This run uses the ASAP7 PDK with modified .lib files. The gates' delay, capacitance and power values were changed, so the results differ from those of the original ASAP7. The other PDK files (.lef, .gds, wire RC) are unchanged.

===== config.mk =====
export PLATFORM = asap7
export DESIGN_NAME = em_pipe
export DESIGN_NICKNAME = d
export VERILOG_FILES = /design/src/rtl/em_pipe_pkg.sv /design/src/rtl/em_pipe.sv
export SDC_FILE = /design/constraint.sdc
export NUM_CORES = 1
export LEC_CHECK = 0
export BC_NLDM_LIB_FILES = /design/modified/asap7sc7p5t_AO_RVT_FF_nldm_211120.lib /design/modified/asap7sc7p5t_INVBUF_RVT_FF_nldm_220122.lib /design/modified/asap7sc7p5t_OA_RVT_FF_nldm_211120.lib /design/modified/asap7sc7p5t_SIMPLE_RVT_FF_nldm_211120.lib /design/modified/asap7sc7p5t_SEQ_RVT_FF_nldm_220123.lib
export BUFFER_PORTS_ARGS = -buffer_cell BUFx2_ASAP7_75t_R
export CORE_MARGIN = 2.5
export CORE_UTILIZATION = 40
export CORNER = BC
export CTS_CLUSTER_DIAMETER = 10
export DETAILED_ROUTE_END_ITERATION = 8
export PLACE_DENSITY = 0.75
export SYNTH_ARGS = -nofsm -noshare
export SYNTH_HDL_FRONTEND = slang
export SYNTH_SLANG_ARGS = --single-unit

===== constraint.sdc =====
# times in ps, capacitances in fF
create_clock -name clk -period 80 [get_ports clk]
set_input_delay 0 -clock clk [delete_from_list [all_inputs] [get_ports clk]]
set_output_delay 0 -clock clk [all_outputs]
set_load 1 [all_outputs]

===== src/rtl/em_pipe_pkg.sv =====
// em_pipe_pkg
//   Constants and types shared by the pipeline registers of the core
//   (F/D, D/E, E/M, M/W).
//   - DATA_W_DEF : default datapath width (ALU result, address)
//   - REG_W_DEF  : default register index width (16-entry register file)
//   - em_ctrl_t  : bundled E/M control bits, available to stage logic
package em_pipe_pkg;

  localparam int DATA_W_DEF = 32;
  localparam int REG_W_DEF  = 4;

  typedef struct packed {
    logic pcload;
    logic regw;
    logic memw;
    logic regmem;
  } em_ctrl_t;

  // All-zero control word: no PC load, no register write, no memory write.
  localparam em_ctrl_t EM_CTRL_BUBBLE = '0;

endpackage


===== src/rtl/em_pipe.sv =====
// em_pipe
//   Execute-to-Memory pipeline register. Every output is a flop that loads
//   its matching Execute-stage input on each rising clk edge, so the bundle
//   appears at the Memory stage exactly one cycle later. A synchronous
//   active-high rst loads the all-zero bundle, which is a pipeline bubble.
//
//   Ports
//     clk        in   system clock, rising-edge
//     rst        in   synchronous reset, active-high
//     pcload_E   in   write-PC control
//     regw_E     in   register-file write enable
//     memw_E     in   data-memory write enable
//     regmem_E   in   write-back select (1 = memory data, 0 = ALU result)
//     regScr_E   in   destination register index   [REG_W]
//     ALUrslt_E  in   ALU result                   [DATA_W]
//     address_E  in   memory address / store data  [DATA_W]
//     *_M        out  registered copies of the *_E inputs
module em_pipe
  import em_pipe_pkg::*;
#(
  parameter int DATA_W = DATA_W_DEF,
  parameter int REG_W  = REG_W_DEF
) (
  input  logic              clk,
  input  logic              rst,
  input  logic              pcload_E,
  input  logic              regw_E,
  input  logic              memw_E,
  input  logic              regmem_E,
  input  logic [REG_W-1:0]  regScr_E,
  input  logic [DATA_W-1:0] ALUrslt_E,
  input  logic [DATA_W-1:0] address_E,
  output logic              pcload_M,
  output logic              regw_M,
  output logic              memw_M,
  output logic              regmem_M,
  output logic [REG_W-1:0]  regScr_M,
  output logic [DATA_W-1:0] ALUrslt_M,
  output logic [DATA_W-1:0] address_M
);

  em_ctrl_t          ctrl_d,    ctrl_q;
  logic [REG_W-1:0]  regscr_d,  regscr_q;
  logic [DATA_W-1:0] alurslt_d, alurslt_q;
  logic [DATA_W-1:0] address_d, address_q;

  // No enable or stall: the next state is always the current Execute bundle.
  always_comb begin
    ctrl_d.pcload = pcload_E;
    ctrl_d.regw   = regw_E;
    ctrl_d.memw   = memw_E;
    ctrl_d.regmem = regmem_E;
    regscr_d      = regScr_E;
    alurslt_d     = ALUrslt_E;
    address_d     = address_E;
  end

  // Reset takes priority over capture; inputs seen at a reset edge are dropped.
  always_ff @(posedge clk) begin
    if (rst) begin
      ctrl_q    <= EM_CTRL_BUBBLE;
      regscr_q  <= '0;
      alurslt_q <= '0;
      address_q <= '0;
    end else begin
      ctrl_q    <= ctrl_d;
      regscr_q  <= regscr_d;
      alurslt_q <= alurslt_d;
      address_q <= address_d;
    end
  end

  assign pcload_M  = ctrl_q.pcload;
  assign regw_M    = ctrl_q.regw;
  assign memw_M    = ctrl_q.memw;
  assign regmem_M  = ctrl_q.regmem;
  assign regScr_M  = regscr_q;
  assign ALUrslt_M = alurslt_q;
  assign address_M = address_q;

endmodule


===== asap7_excerpts/config.mk =====
# From asap7/config.mk (excerpt)
# The design's config.mk overrides what is set with ?=.
export DONT_USE_CELLS          = *x1p*_ASAP7* *xp*_ASAP7*
export DONT_USE_CELLS          += SDF* ICG*
export IO_PLACER_H             ?= M4
export IO_PLACER_V             ?= M5
export PLACE_DENSITY ?= 0.60
export MIN_ROUTING_LAYER       ?= M2
export MIN_CLK_ROUTING_LAYER   ?= M4
export MAX_ROUTING_LAYER       ?= M7

===== asap7_excerpts/tech.lef =====
# From asap7/lef/asap7_tech_1x_201209.lef (excerpt)
LAYER M1
  TYPE ROUTING ;
  DIRECTION VERTICAL ;
  PITCH 0.036 ;
  WIDTH 0.018 ;
END M1
LAYER M2
  TYPE ROUTING ;
  DIRECTION HORIZONTAL ;
  WIDTH 0.018 ;
  PITCH 0.045 0.036 ;
END M2
LAYER M3
  TYPE ROUTING ;
  DIRECTION VERTICAL ;
  PITCH 0.036 ;
  WIDTH 0.018 ;
END M3
LAYER M4
  TYPE ROUTING ;
  DIRECTION HORIZONTAL ;
  PITCH 0.048 ;
  WIDTH 0.024 ;
END M4
LAYER M5
  TYPE ROUTING ;
  DIRECTION VERTICAL ;
  PITCH 0.048 ;
  WIDTH 0.024 ;
END M5
LAYER M6
  TYPE ROUTING ;
  DIRECTION HORIZONTAL ;
  PITCH 0.064 ;
  WIDTH 0.032 ;
END M6
LAYER M7
  TYPE ROUTING ;
  DIRECTION VERTICAL ;
  PITCH 0.064 ;
  WIDTH 0.032 ;
  TYPE ROUTING ;
  DIRECTION VERTICAL ;
END M7
# From asap7/lef/asap7sc7p5t_28_R_1x_220121a.lef (excerpt)
SITE asap7sc7p5t
  CLASS CORE ;
  SIZE 0.054 BY 0.270 ;
END asap7sc7p5t

===== asap7_excerpts/setRC.tcl =====
# From asap7/setRC.tcl (excerpt)
# Resistance in kohm and capacitance in fF, per um of wire. Final timing uses extracted values instead.
set_layer_rc -layer M2 -resistance 4.62311E-02 -capacitance 1.84542E-01
set_layer_rc -layer M3 -resistance 3.63251E-02 -capacitance 1.53955E-01
set_layer_rc -layer M4 -resistance 2.03083E-02 -capacitance 1.89434E-01
set_layer_rc -layer M5 -resistance 1.93005E-02 -capacitance 1.71593E-01
set_layer_rc -layer M6 -resistance 1.18619E-02 -capacitance 1.76146E-01
set_layer_rc -layer M7 -resistance 1.25311E-02 -capacitance 1.47030E-01
set_wire_rc -signal -resistance 3.23151E-02 -capacitance 1.73323E-01
set_wire_rc -clock -resistance 5.13971E-02 -capacitance 1.44549E-01

===== asap7_excerpts/modified/cells.lib =====
/* modified .lib (not the original values) */
/* Excerpt of the modified library that the flow read. It holds, for a selection of cell families,
   the type with the most total area after synthesis (run 1). Some cells of the worst setup path
   after synthesis (run 1) are included. Some of that path's arcs have their delay table, with only
   the index points near the path's slews and loads. Further tables are examples, with their first
   few index points only. All files have the units and conditions of the first. Other cells,
   attributes and tables are omitted. */
/* /design/modified/asap7sc7p5t_INVBUF_RVT_FF_nldm_220122.lib (modified) */
library (asap7sc7p5t_INVBUF_RVT_FF_nldm_211120) {
  delay_model : table_lookup;
  capacitive_load_unit (1,ff);
  leakage_power_unit : "1pW";
  time_unit : "1ps";
  voltage_unit : "1V";
  nom_voltage : 0.77;
  lu_table_template (delay_template_7x7_x1) {
    variable_1 : input_net_transition;
    variable_2 : total_output_net_capacitance;
  }
  power_lut_template (power_template_7x7_x1) {
    variable_1 : input_transition_time;
    variable_2 : total_output_net_capacitance;
  }
  cell (BUFx6f_ASAP7_75t_R) {
    area : 0.1458;
    leakage_power () {
      value : 347.037;
    }
    pin (Y) {
      direction : output;
      function : "A";
      max_capacitance : 184.32;
      timing () {
        related_pin : "A";
        timing_sense : positive_unate;
        timing_type : combinational;
        cell_rise (delay_template_7x7_x1) {
          index_1 ("5, 10, 20");
          index_2 ("2.88, 5.76, 11.52");
          values ( \
            "12.8565, 14.81, 18.1882", \
            "14.6685, 16.6121, 19.9609", \
            "17.584, 19.5501, 22.9134" \
          );
        }
      }
    }
    pin (A) {
      direction : input;
      capacitance : 1.50647;
      rise_capacitance : 1.50647;
      fall_capacitance : 1.50247;
    }
  }
  cell (INVx1_ASAP7_75t_R) {
    area : 0.04374;
    leakage_power () {
      value : 58.0568;
    }
    pin (Y) {
      direction : output;
      function : "!A";
      max_capacitance : 46.08;
      internal_power () {
        related_pin : "A";
        rise_power (power_template_7x7_x1) {
          index_1 ("5, 10, 20");
          index_2 ("0.72, 1.44");
          values ( \
            "0.213876, 0.220273", \
            "0.205926, 0.209776", \
            "0.208703, 0.210207" \
          );
        }
      }
    }
    pin (A) {
      direction : input;
      capacitance : 0.587996;
      rise_capacitance : 0.587963;
      fall_capacitance : 0.587996;
    }
  }
  cell (INVx6_ASAP7_75t_R) {
    area : 0.11664;
    pin (Y) {
      direction : output;
      function : "!A";
      max_capacitance : 368.64;
      timing () {
        related_pin : "A";
        timing_sense : negative_unate;
        timing_type : combinational;
        cell_rise (delay_template_7x7_x1) {
          index_1 ("5, 10");
          index_2 ("11.52, 23.04");
          values ( \
            "7.69369, 12.4028", \
            "9.187, 14.0143" \
          );
        }
      }
    }
    pin (A) {
      direction : input;
      capacitance : 3.32522;
      rise_capacitance : 3.32522;
      fall_capacitance : 3.32326;
    }
  }
}
/* /design/modified/asap7sc7p5t_SIMPLE_RVT_FF_nldm_211120.lib (modified) */
library (asap7sc7p5t_SIMPLE_RVT_FF_nldm_250407) {
  lu_table_template (delay_template_7x7) {
    variable_1 : input_net_transition;
    variable_2 : total_output_net_capacitance;
  }
  power_lut_template (power_template_7x7) {
    variable_1 : input_transition_time;
    variable_2 : total_output_net_capacitance;
  }
  cell (AND2x2_ASAP7_75t_R) {
    area : 0.08748;
    cell_leakage_power : 108.754;
    leakage_power () {
      value : 108.754;
    }
    pin (Y) {
      direction : output;
      function : "(A * B)";
      max_capacitance : 92.16;
      timing () {
        related_pin : "A";
        timing_sense : positive_unate;
        timing_type : combinational;
        cell_rise (delay_template_7x7) {
          index_1 ("10, 20");
          index_2 ("1.44, 2.88, 5.76");
          values ( \
            "16.8894, 19.5978, 24.2681", \
            "18.7754, 21.4982, 26.1823" \
          );
        }
      }
      internal_power () {
        related_pin : "B";
        rise_power (power_template_7x7) {
          index_1 ("5, 10");
          index_2 ("1.44, 2.88, 5.76");
          values ( \
            "0.600573, 0.620628, 0.639932", \
            "0.591492, 0.609022, 0.630278" \
          );
        }
      }
    }
    pin (A) {
      direction : input;
      capacitance : 0.672977;
      rise_capacitance : 0.672977;
      fall_capacitance : 0.659541;
    }
    pin (B) {
      direction : input;
      capacitance : 0.686643;
      rise_capacitance : 0.685605;
      fall_capacitance : 0.686643;
    }
  }
}
/* /design/modified/asap7sc7p5t_SEQ_RVT_FF_nldm_220123.lib (modified) */
library (asap7sc7p5t_SEQ_RVT_FF_nldm_220123) {
  lu_table_template (delay_template_7x7) {
    variable_1 : input_net_transition;
    variable_2 : total_output_net_capacitance;
  }
  power_lut_template (passive_power_template_7x1) {
    variable_1 : input_transition_time;
  }
  cell (DFFHQNx1_ASAP7_75t_R) {
    area : 0.2916;
    leakage_power () {
      value : 226.047;
    }
    pin (QN) {
      direction : output;
      function : "IQN";
      max_capacitance : 46.08;
      timing () {
        related_pin : "CLK";
        timing_sense : non_unate;
        timing_type : rising_edge;
        cell_rise (delay_template_7x7) {
          index_1 ("5, 10, 20");
          index_2 ("0.72, 1.44, 2.88");
          values ( \
            "20.5905, 22.6226, 25.9451", \
            "21.55, 23.5578, 26.884", \
            "23.1139, 25.1472, 28.4691" \
          );
        }
      }
    }
    pin (CLK) {
      direction : input;
      capacitance : 0.50113;
      rise_capacitance : 0.496751;
      fall_capacitance : 0.50113;
      internal_power () {
        when : "(!D * !QN)";
        fall_power (passive_power_template_7x1) {
          index_1 ("5, 10, 20");
          values ( \
            "0.978117, 0.970222, 0.963195" \
          );
        }
      }
    }
    pin (D) {
      direction : input;
      capacitance : 0.596496;
      rise_capacitance : 0.596496;
      fall_capacitance : 0.594486;
    }
    ff (IQN,IQNN) {
      clocked_on : "CLK";
      next_state : "!D";
    }
  }
}

# results with the modified .lib
## Word-level counts from Yosys, hierarchy flattened

Cells that the tools add are included.

| word-level totals | value |
|---|---|
| output and inout port bits | 72 |
| logic and storage cells | 7 |
| bits in registers | 72 |
| bits of input ports | 74 |

## Depth between registers and ports, before layout

Gate-level depths: netlist (run 1).

| depth | value |
|---|---|
| depth after elaboration | 0 |
| depth in mapped cells | 3 |
| depth with buffers taken out | 2 |

## Worst setup path before layout (run 1)

No wires, ideal clock.

| timing path | value |
|---|---|
| path type | input to register |
| start point | input rst |
| end point | register alurslt_q[0], in the netlist ALUrslt_M[0] |
| slack | 30.1 ps |
| setup time | 9.2 ps |
| required time | 70.8 ps |
| buffers on the path | 1 |
| data arrival time | 40.7 ps |
| stages on the path | 3 |
| cell sequence | INVx6 -> BUFx6f -> AND2x2 |

RTL lines:

| element | line | source |
|---|---|---|
| start, declared | em_pipe.sv:25 | `input logic rst,` |
| end signal, assigned | em_pipe.sv:68 | `alurslt_q <= alurslt_d;` |
| end, declared | em_pipe.sv:44 | `logic [DATA_W-1:0] alurslt_d, alurslt_q;` |

No word-level cell between the ends.

## Final worst setup path (run 1)

| timing path | value |
|---|---|
| start point | register address_q[7], in the netlist address_M[7] |
| end point | output address_M[7] |

RTL lines:

| element | line | source |
|---|---|---|
| start, declared | em_pipe.sv:45 | `logic [DATA_W-1:0] address_d, address_q;` |
| start signal, assigned | em_pipe.sv:69 | `address_q <= address_d;` |
| end, declared | em_pipe.sv:39 | `output logic [DATA_W-1:0] address_M` |

No word-level cell between the ends.

## Use of the excerpt's cells after synthesis (run 1)

Instances and area:

| library cell | number | total area (um2) |
|---|---|---|
| DFFHQNx1 | 72 | 20.995 |
| AND2x2 | 62 | 5.424 |
| INVx1 | 72 | 3.149 |
| BUFx6f | 6 | 0.875 |
| INVx6 | 1 | 0.117 |
| types not in the excerpt (2) | 11 | 1.720 |
| total | 224 | 32.280 |

## Slew, load and delay along the worst setup path after synthesis (run 1)

No wires, ideal clock.

| start of the path | value |
|---|---|
| path type | input to register |
| arrival at the input port | 0.0 ps |

Arcs:

| library cell | pins | edges | slew at the input (ps) | fanout | load (fF) | arc delay (ps) |
|---|---|---|---|---|---|---|
| INVx6 | A -> Y | fall -> rise | 0.0 | 9 | 13.34 | 6.9 |
| BUFx6f | A -> Y | rise -> rise | 13.3 | 10 | 6.73 | 18.1 |
| AND2x2 | A -> Y | rise -> rise | 11.7 | 1 | 0.60 | 15.6 |

| end of the path | value |
|---|---|
| data arrival time | 40.7 ps |
| required time | 70.8 ps |
| slack | 30.1 ps |

# results with the modified .lib
==> results of run 1 <==
[metal layers]
layer / vias to the layer above / global-route usage (%) / part of all wire, % / wire [um]
M7: - / 0 / 0 / 0
M1: 1331 / - / - / -
M3: 193 / 11.5 / 47 / 551
M4: 78 / 5.87 / 15 / 172
M5: 2 / 4.29 / 9.1 / 107
M2: 1445 / 8.63 / 29 / 339
M6: 0 / 0 / 0 / 0
[worst max path at each step]
stage,from,depth (start not counted),end
floorplan,rst,3,ALUrslt_M[0]
global placement,rst,4,address_M[15]
detailed placement,rst,4,address_M[20]
CTS,address_M[8],2,address_M[8]
global route,address_M[29],2,address_M[29]
finish,address_M[7],2,address_M[7]
[cell usage in the layout (no fill, tap or decap)]
cell,instances
AND2x2,62
AND2x4,10
BUFx2,295
BUFx3,72
BUFx6f,7
BUFx8,3
DFFHQNx1,72
INVx1,26
INVx2,48
INVx5,1
INVx6,1
[stage by stage]
stage	setup TNS, ps	total power [mW]
floorplan	0	2.12
global placement	-0.230	2.33
detailed placement	-8.48	2.34
CTS	-1366	3.39
global route	-1778	3.64
finish	-1287	3.55
[power breakdown]
group / total (mW) / internal, mW / switching (mW)
combinational: 0.716 / 0.512 / 0.204
sequential: 1.90 / 1.87 / 0.0299
clock: 0.939 / 0.482 / 0.458
total: 3.55 / 2.86 / 0.691
[final cells by class]
type	instances	area [um^2]
clock buffer	13	1.33
clock inverter	3	0.190
fill	299	13.7
inverter	73	3.97
multi-input combinational	72	6.88
sequential	72	21.0
tap	64	1.87
timing repair buffer	364	28.0
[sequential cells by signal, indices dropped and copies added (netlist names)]
register	cells
ALUrslt_M	32
regw_M	1
regScr_M	4
pcload_M	1
regmem_M	1
memw_M	1
address_M	32
[what timing repair did]
action                     4_1_cts  5_1_grt
resized for setup               78       42
setup endpoints to repair       72       72
hold endpoints to repair        72       39
hold buffers                   102      111
[cell families after synthesis]
logic type             share of synthesized area [%]
buffers and inverters                           13.6
DFF                                             65.0
and+or+nand+nor                                 21.3
==> summary.md, run 1 <==
| Metric | Value |
|---|---|
| Status | `finished, violations left` |
| Failing checks | `negative hold slack, negative setup slack` |
| Max-slew violations | `0` |
| First-pass GRT wire length | `1440 um` |
| Final Cell Area | `63.2 um^2` |
| Avg Cell Area, Syn | `0.144 um^2` |
| Site row count | `32` |
| Gr ovfl total | `0` |
| Crit path arrival time | `101 ps` |
| Peak Freq | `9.93 GHz` |
| Final period utilization | `126%` |
| DRC viols | `0` |
| Hold Crit Depth | `2` |
| Tmin final | `101 ps` |
| Fin cells | `661` |
| Die footprint | `196 um^2` |
| Slew margin rel. | `90.9%` |
| Worst-path maximum fanout | `1` |
| Total wire length | `1170 um` |
| Core ar. | `77.0 um^2` |
| Top cells by count, synth | `DFFHQNx1, INVx1, AND2x2, AND2x4, BUFx6f` |
| Fin util | `82.2%` |
| Slew @ Worst Pin | `29.0 ps` |
| Port Buf Inserts | `145` |
| CTS tree | `built` |
| Register bit count reported by yosys | `72` |
| Startpoint types | `register` |
| Final setup fails | `72` |
| Mapped Area | `32.3 um^2` |
| Cells after Synth | `224` |
| Die W | `14.0 um` |
| Total track usage | `6.08%` |
| Number of diodes | `0` |
| Yosys cell types | `7` |
| Area after DPL | `44.5 um^2` |
| Largest net degree at the start of global routing | `19` |
| DR vias/cell | `4.61` |
| Max-Cap Viols | `0` |
| P per Cell Area | `56,100 mW/mm^2` |
| Final Net Count | `666` |
| Final Hold Vio Count | `5` |
| Hold Path Origin | `ALUrslt_E[18]` |
| Post-synth ARST share | `0%` |
| Worst path bufs/invs | `2` |
| Post-synth top area share | `65.0%` |
| Pleak | `55.1 nW` |
| Proportion of layout cells with a drive suffix above 1 | `83.6%` |
| Critical path endpoint category | `output port` |
| Main synth FF type | `DFFHQNx1` |
| Worst hold slack | `-35.6 ps` |
| Vias in the first global route | `2,721` |
| Die Y | `14.0 um` |
| Layout area overhead | `95.9%` |
| Cell count after placement | `432` |
| Maximum clock path buffer count | `2` |
| Routability cong. | `0.527` |
| Crit Path Class | `reg2out` |
| Worst min path class | `in2reg` |
| Synthesized Nets | `298` |
| Drt first pass iters | `4` |
| Clk pin slew, worst setup/hold paths | `29 ps` |
| DR vias | `3,049` |
| Slowest cell on crit path | `DFFHQNx1` |
| Clock sink count | `72` |
| Root Driver | `BUFx2` |
| Initial Utilization | `41.9%` |
| CTS Buf Count | `9` |
| Synthesis Warnings | `1` |
| Hold Path Sink | `ALUrslt_M[18]` |
| Crit path max-delay family | `flip-flops` |
| Synth area leaders | `DFFHQNx1, AND2x2, INVx1` |
| Setup ws final | `-20.7 ps` |
| Maximum VDD drop | `15,300 uV` |
| CTS HTree Levels | `3` |
| Wire length per cell | `1.77 um` |
| RSZ-0062 raised after global routing | `yes` |
| Iter 0 DRT Violations | `63` |
| DP Wirelength | `737 um` |
| CP max stage delay | `27 ps` |
| Post-Place Setup Slack | `-0.847 ps` |
| Sequential area share after synthesis | `65.0%` |
| Total I/O pin count | `146` |
| CP Data Required Time | `80 ps` |
| Postcts setup bufs | `0` |
| Synth area leader | `DFFHQNx1` |
| CP cell instances | `INVx2, BUFx3` |
| Antenna Nets Post-Route | `0` |
No activity file was read; power rests on OpenSTA's default activity.
==> inputs of run 2 (changes only) <==
--- a/config.mk
+++ b/config.mk
@@ -7,6 +7,7 @@
 export LEC_CHECK = 0
 export BC_NLDM_LIB_FILES = /design/modified/asap7sc7p5t_AO_RVT_FF_nldm_211120.lib /design/modified/asap7sc7p5t_INVBUF_RVT_FF_nldm_220122.lib /design/modified/asap7sc7p5t_OA_RVT_FF_nldm_211120.lib /design/modified/asap7sc7p5t_SIMPLE_RVT_FF_nldm_211120.lib /design/modified/asap7sc7p5t_SEQ_RVT_FF_nldm_220123.lib
 export BUFFER_PORTS_ARGS = -buffer_cell BUFx2_ASAP7_75t_R
+export CORE_ASPECT_RATIO = 0.9
 export CORE_MARGIN = 2.5
 export CORE_UTILIZATION = 40
 export CORNER = BC
# results with the modified .lib
==> run 2 against run 1 <==
Compared with the run above:
- the run still ends with negative hold slack, negative setup slack unresolved
- critical path depth is the same
- count of clock-buffer cells in the layout is the same
- maximum frequency fell by 0.98%
- worst hold slack lost 0.52 ps
==> summary.md, run 2 (same netlist as run 1, synthesis figures left out) <==
| Metric | Value |
|---|---|
| Setup ws final | `-21.7 ps (-0.997 ps)` |
| Antenna Nets Post-Route | `0 (unchanged)` |
| P per Cell Area | `57,400 mW/mm^2 (+2.3%)` |
| Maximum clock path buffer count | `2 (unchanged)` |
| DP Wirelength | `712 um (-3.4%)` |
| Maximum VDD drop | `14,900 uV (-2.7%)` |
| DR vias | `3,040 (-0.30%)` |
| Max-slew violations | `0 (unchanged)` |
| Final setup fails | `72 (unchanged)` |
| Worst path bufs/invs | `2 (unchanged)` |
| Crit path max-delay family | `flip-flops` |
| Area after DPL | `43.5 um^2 (-2.2%)` |
| Die W | `14.5 um (+3.5%)` |
| Crit Path Class | `reg2out` |
| Tmin final | `102 ps (+0.997 ps)` |
| Total wire length | `1200 um (+2.6%)` |
| Crit path arrival time | `102 ps (about the same)` |
| Most common cell after layout, fill and taps aside | `BUFx2` |
| Fin util | `81.9% (-0.28 points)` |
| Drt first pass iters | `3 (-1)` |
| Vias in the first global route | `2,569 (-5.6%)` |
| Root Driver | `BUFx2` |
| Port Buf Inserts | `145 (unchanged)` |
| Die footprint | `196 um^2 (about the same)` |
| First-pass GRT wire length | `1400 um (-2.6%)` |
| Pleak | `54.2 nW (-1.6%)` |
| Core ar. | `76.1 um^2 (-1.1%)` |
| Total I/O pin count | `146 (unchanged)` |
| Gr ovfl total | `0 (unchanged)` |
| DRC viols | `0 (unchanged)` |
| Clk pin slew, worst setup/hold paths | `31 ps (+2 ps)` |
| Iter 0 DRT Violations | `50 (-21%)` |
| Final period utilization | `127% (+1.2 points)` |
| Routability cong. | `0.529 (+0.40%)` |
| Die Y | `13.5 um (-3.3%)` |
| Worst-path maximum fanout | `1 (unchanged)` |
| Final Net Count | `660 (-0.90%)` |
| Peak Freq | `9.84 GHz (-0.98%)` |
| Total chip power | `3.58 mW (+0.76%)` |
| Slew @ Worst Pin | `86.4 ps (+57.4 ps)` |
| CTS HTree Levels | `3 (unchanged)` |
| RSZ-0062 raised after global routing | `yes` |
| Most frequent cells in the layout | `BUFx2, DFFHQNx1, BUFx3` |
| Setup TNS | `-1348 ps (-61.1 ps)` |
| Slew margin rel. | `73.0% (-18 points)` |
| Failing checks | `negative hold slack, negative setup slack` |
| Startpoint types | `register` |
| Largest net degree at the start of global routing | `73 (+54)` |
| Critical path endpoint category | `output port` |
| Worst hold slack | `-36.1 ps (-0.524 ps)` |
| Clock sink count | `72 (unchanged)` |
| Max-Cap Viols | `0 (unchanged)` |
| Status | `finished, violations left` |
| Site row count | `30 (-6.3%)` |
| Number of diodes | `0 (unchanged)` |
| Initial Utilization | `42.4% (+0.48 points)` |
| Postcts setup bufs | `0 (unchanged)` |
| CTS Buf Count | `9 (unchanged)` |
| Final Cell Area | `62.3 um^2 (-1.5%)` |
| CTS tree | `built` |
| Wire length per cell | `1.85 um (+4.2%)` |
| Worst min path class | `in2reg` |
| CP max stage delay | `26 ps (about the same)` |
| Proportion of layout cells with a drive suffix above 1 | `83.6% (about the same)` |
| Total track usage | `5.98% (-0.10 points)` |
| DR vias/cell | `4.67 (+1.2%)` |
| Slowest cell on crit path | `DFFHQNx1` |
| CP Data Required Time | `80 ps (about the same)` |
| Final Hold Vio Count | `1 (-4)` |
| Layout area overhead | `93.0%` |
| CP cell instances | `INVx2, BUFx3` |
run 2: cell count changes in the layout (fill, tap and decap cells not counted):
cell / change
INVx1: -1
BUFx8: -1
INVx4: +1
INVx5: +1
INVx2: -1
BUFx6f: -5
run 2: metal layers:
layer  track usage [%]  wire length (um)  vias up  share of wire, %
M7                   0                 0        -                 0
M6                   0                 0        0                 0
M5                3.65               101        2               8.4
M4                6.89               182       79                15
M3                10.7               561      195                47
M2                8.72               356     1445                30
M1                   -                 -     1319                 -
run 2: worst paths after layout:
| kind | from | endpoint | slack (ps) | cells after the start |
|---|---|---|---|---|
| max | ALUrslt_M[14] | ALUrslt_M[14] | -22 | 2 |
| min | regScr_E[2] | regScr_M[2] | -36 | 2 |
run 2: final cells by class:
| cell class | instances | area [um^2] |
|---|---|---|
| Timing Repair Buffer | 358 | 27.1 |
| Multi-Input combinational cell | 72 | 6.88 |
| Sequential cell | 72 | 21.0 |
| Clock buffer | 13 | 1.30 |
| Inverter | 73 | 3.95 |
| Tap cell | 60 | 1.75 |
| Clock inverter | 3 | 0.292 |
| Fill cell | 301 | 13.8 |
run 2: repair_timing:
action                                  CTS  global route
cloned                                    0             0
hold buffers                            102           111
gates resized for setup                  77            42
endpoints found under the setup margin   72            72
endpoints found under the hold margin    72            42
run 2: where the power goes:
| part | switching, mW | leakage [nW] | total [mW] | internal [mW] |
|---|---|---|---|---|
| sequential | 0.0293 | 17.2 | 1.90 | 1.87 |
| clock | 0.497 | 1.68 | 0.983 | 0.486 |
| combinational | 0.203 | 35.3 | 0.699 | 0.496 |
run 2: through the flow:
step,cells,worst slack [ps]
floorplan,224,30.1
global placement,422,-6.55
detailed placement,422,-6.38
CTS,540,-21.0
global route,651,-27.9
finish,651,-21.7
==> inputs of run 3 (changes only) <==
--- a/config.mk
+++ b/config.mk
@@ -14,6 +14,7 @@
 export CTS_CLUSTER_DIAMETER = 10
 export DETAILED_ROUTE_END_ITERATION = 8
 export PLACE_DENSITY = 0.75
+export REMOVE_ABC_BUFFERS = 1
 export SYNTH_ARGS = -nofsm -noshare
 export SYNTH_HDL_FRONTEND = slang
 export SYNTH_SLANG_ARGS = --single-unit
# results with the modified .lib
==> run 3 against run 2 <==
Compared with the run above:
- the run still ends with negative hold slack, negative setup slack unresolved
- total power shrank 0.87%
- sequential power is essentially flat
- final area grew 0.16%
==> summary.md, run 3 (same netlist as run 1, synthesis figures left out) <==
| Metric | Value |
|---|---|
| Status | `finished, violations left` |
| Failing checks | `negative hold slack, negative setup slack` |
| Die Y | `13.5 um (unchanged)` |
| Core ar. | `76.1 um^2 (unchanged)` |
| Psw | `724 uW (-0.59%)` |
| Clock share of power | `26.8% (-0.7 points)` |
| Final Cell Area | `62.4 um^2 (+0.16%)` |
| Area after DPL | `43.5 um^2 (unchanged)` |
| Port Buf Inserts | `145 (unchanged)` |
| Combinational power share | `19.7% (+0.2 points)` |
| Worst hold slack | `-36.2 ps (-0.125 ps)` |
| Total wire length | `1150 um (-4.2%)` |
| DRC viols | `0 (unchanged)` |
| Pleak | `54.4 nW (+0.36%)` |
| Worst-path maximum fanout | `1 (unchanged)` |
| Critical path endpoint category | `output port` |
| Slew @ Worst Pin | `92.8 ps (+6.34 ps)` |
| Drt first pass iters | `2 (-1)` |
| Final Hold Vio Count | `1 (unchanged)` |
| Final Net Count | `660 (unchanged)` |
| Postcts setup bufs | `0 (unchanged)` |
| Wire length per cell | `1.77 um (-4.2%)` |
| Most frequent cells in the layout | `BUFx2, DFFHQNx1, BUFx3` |
| Clock sink count | `72 (unchanged)` |
| Hold Path Sink | `address_M[16]` |
| Setup ws final | `-21.3 ps (+0.333 ps)` |
| Fin cells | `651 (unchanged)` |
| Startpoint types | `register` |
| DR WL M3 | `514 um (-8.4%)` |
| Routability cong. | `0.512 (-3.1%)` |
| CP max stage delay | `26 ps (about the same)` |
| CTS HTree Levels | `3 (unchanged)` |
| Die W | `14.5 um (unchanged)` |
| Largest net degree at the start of global routing | `73 (unchanged)` |
| Routed length on M4 | `173 um (-4.9%)` |
| Antenna Nets Post-Route | `0 (unchanged)` |
| RSZ-0062 raised after global routing | `yes` |
| Total chip power | `3.55 mW (-0.87%)` |
| Crit Path Class | `reg2out` |
| Total track usage | `5.89% (-0.090 points)` |
| Initial Utilization | `42.4% (unchanged)` |
| DR vias | `3,051 (+0.36%)` |
| Post-Place Setup Slack | `-5.49 ps (+0.890 ps)` |
| Number of diodes | `0 (unchanged)` |
| Flop pwr share | `53.5% (+0.5 points)` |
| Layout area overhead | `93.4%` |
| Slew margin rel. | `71.0% (-2.0 points)` |
| Worst path bufs/invs | `2 (unchanged)` |
| Final setup fails | `72 (unchanged)` |
| Crit path arrival time | `101 ps (about the same)` |
| P per Cell Area | `56,800 mW/mm^2 (-1.0%)` |
| Clk pin slew, worst setup/hold paths | `31 ps (about the same)` |
| Gr ovfl total | `0 (unchanged)` |
| Total I/O pin count | `146 (unchanged)` |
| Final period utilization | `127% (-0.42 points)` |
| Post-route M2 wirelength | `350 um (-1.7%)` |
| Sw frac | `20.4% (+0.056 points)` |
| Hold Crit Depth | `2 (unchanged)` |
| CTS Buf Count | `9 (unchanged)` |
| Int Power | `2.82 mW (-0.94%)` |
| Slowest cell on crit path | `DFFHQNx1` |
| Crit path max-delay family | `flip-flops` |
| DP Wirelength | `694 um (-2.6%)` |
| CP Data Required Time | `80 ps (about the same)` |
| Max-Cap Viols | `0 (unchanged)` |
| Most common cell after layout, fill and taps aside | `BUFx2` |
| Max-slew violations | `0 (unchanged)` |
| Fin util | `82.0% (+0.13 points)` |
| Iter 0 DRT Violations | `26 (-48%)` |
| Proportion of layout cells with a drive suffix above 1 | `85.1% (+1.5 points)` |
| Worst min path class | `in2reg` |
| Tmin final | `101 ps (-0.333 ps)` |
| CTS tree | `built` |
| First-pass GRT wire length | `1380 um (-1.6%)` |
| Site row count | `30 (unchanged)` |
| Peak Freq | `9.87 GHz (+0.33%)` |
| DR vias/cell | `4.69 (+0.36%)` |
| Vias in the first global route | `2,644 (+2.9%)` |
| Maximum VDD drop | `15,900 uV (+7.2%)` |
| CP cell instances | `INVx2, BUFx3` |
| Hold Path Origin | `address_E[16]` |
| Maximum clock path buffer count | `2 (unchanged)` |
| Die footprint | `196 um^2 (unchanged)` |
| Root Driver | `BUFx2` |
| Cell count after placement | `422 (unchanged)` |
==> run 3: cell count changes in the layout (fill, tap and decap cells not counted), sizes merged <==
cell  before  now
BUF      371  370
INV       76   77
==> run 3: repair_timing <==
| item | CTS | global route |
|---|---|---|
| gates resized for setup | 86 | 42 |
| hold endpoints to repair | 72 | 38 |
| endpoints found under the setup margin | 72 | 72 |
| hold buffers | 102 | 111 |
==> run 3: power groups by stage <==
stage	Sequential [mW]	Combinational, mW	Clock [mW]
floorplan	1.95	0.152	0
detailed placement	1.95	0.369	0
global placement	1.95	0.367	0
CTS	1.89	0.540	0.955
global route	1.90	0.725	1.01
finish	1.90	0.697	0.952
==> run 3: worst max path at each step <==
stage                        from             to  slack (ps)  cells past startpoint
global placement              rst  address_M[14]          -6                      3
finish               ALUrslt_M[3]   ALUrslt_M[3]         -21                      2
detailed placement            rst  ALUrslt_M[29]          -5                      3
CTS                 ALUrslt_M[21]  ALUrslt_M[21]         -21                      2
floorplan                     rst    regScr_M[2]          23                      2
global route        ALUrslt_M[23]  ALUrslt_M[23]         -28                      2
==> run 3: layer usage <==
| layer | GRT usage (%) | part of all wire (%) |
|---|---|---|
| M2 | 8.28 | 30 |
| M3 | 10.7 | 45 |
| M4 | 6.23 | 15 |
| M5 | 4.32 | 9.8 |
| M6 | 0 | 0 |
| M7 | 0 | 0 |
==> run 3: final cells by class <==
cell class,count,area (um^2)
clock inverter,4,0.379
timing repair buffer,358,27.1
inverter,73,4.08
multi-input combinational,72,6.88
clock buffer,12,1.18
fill,298,13.7
sequential,72,21.0
tap,60,1.75
==> run 3: stage by stage <==
step,hold slack [ps],setup TNS [ps]
final,-36.2,-1360
after global routing,-41.3,-1849
after CTS,-39.0,-1434
after detailed placement,20.0,-206
after global placement,19.9,-197
after floorplan,5.37,0
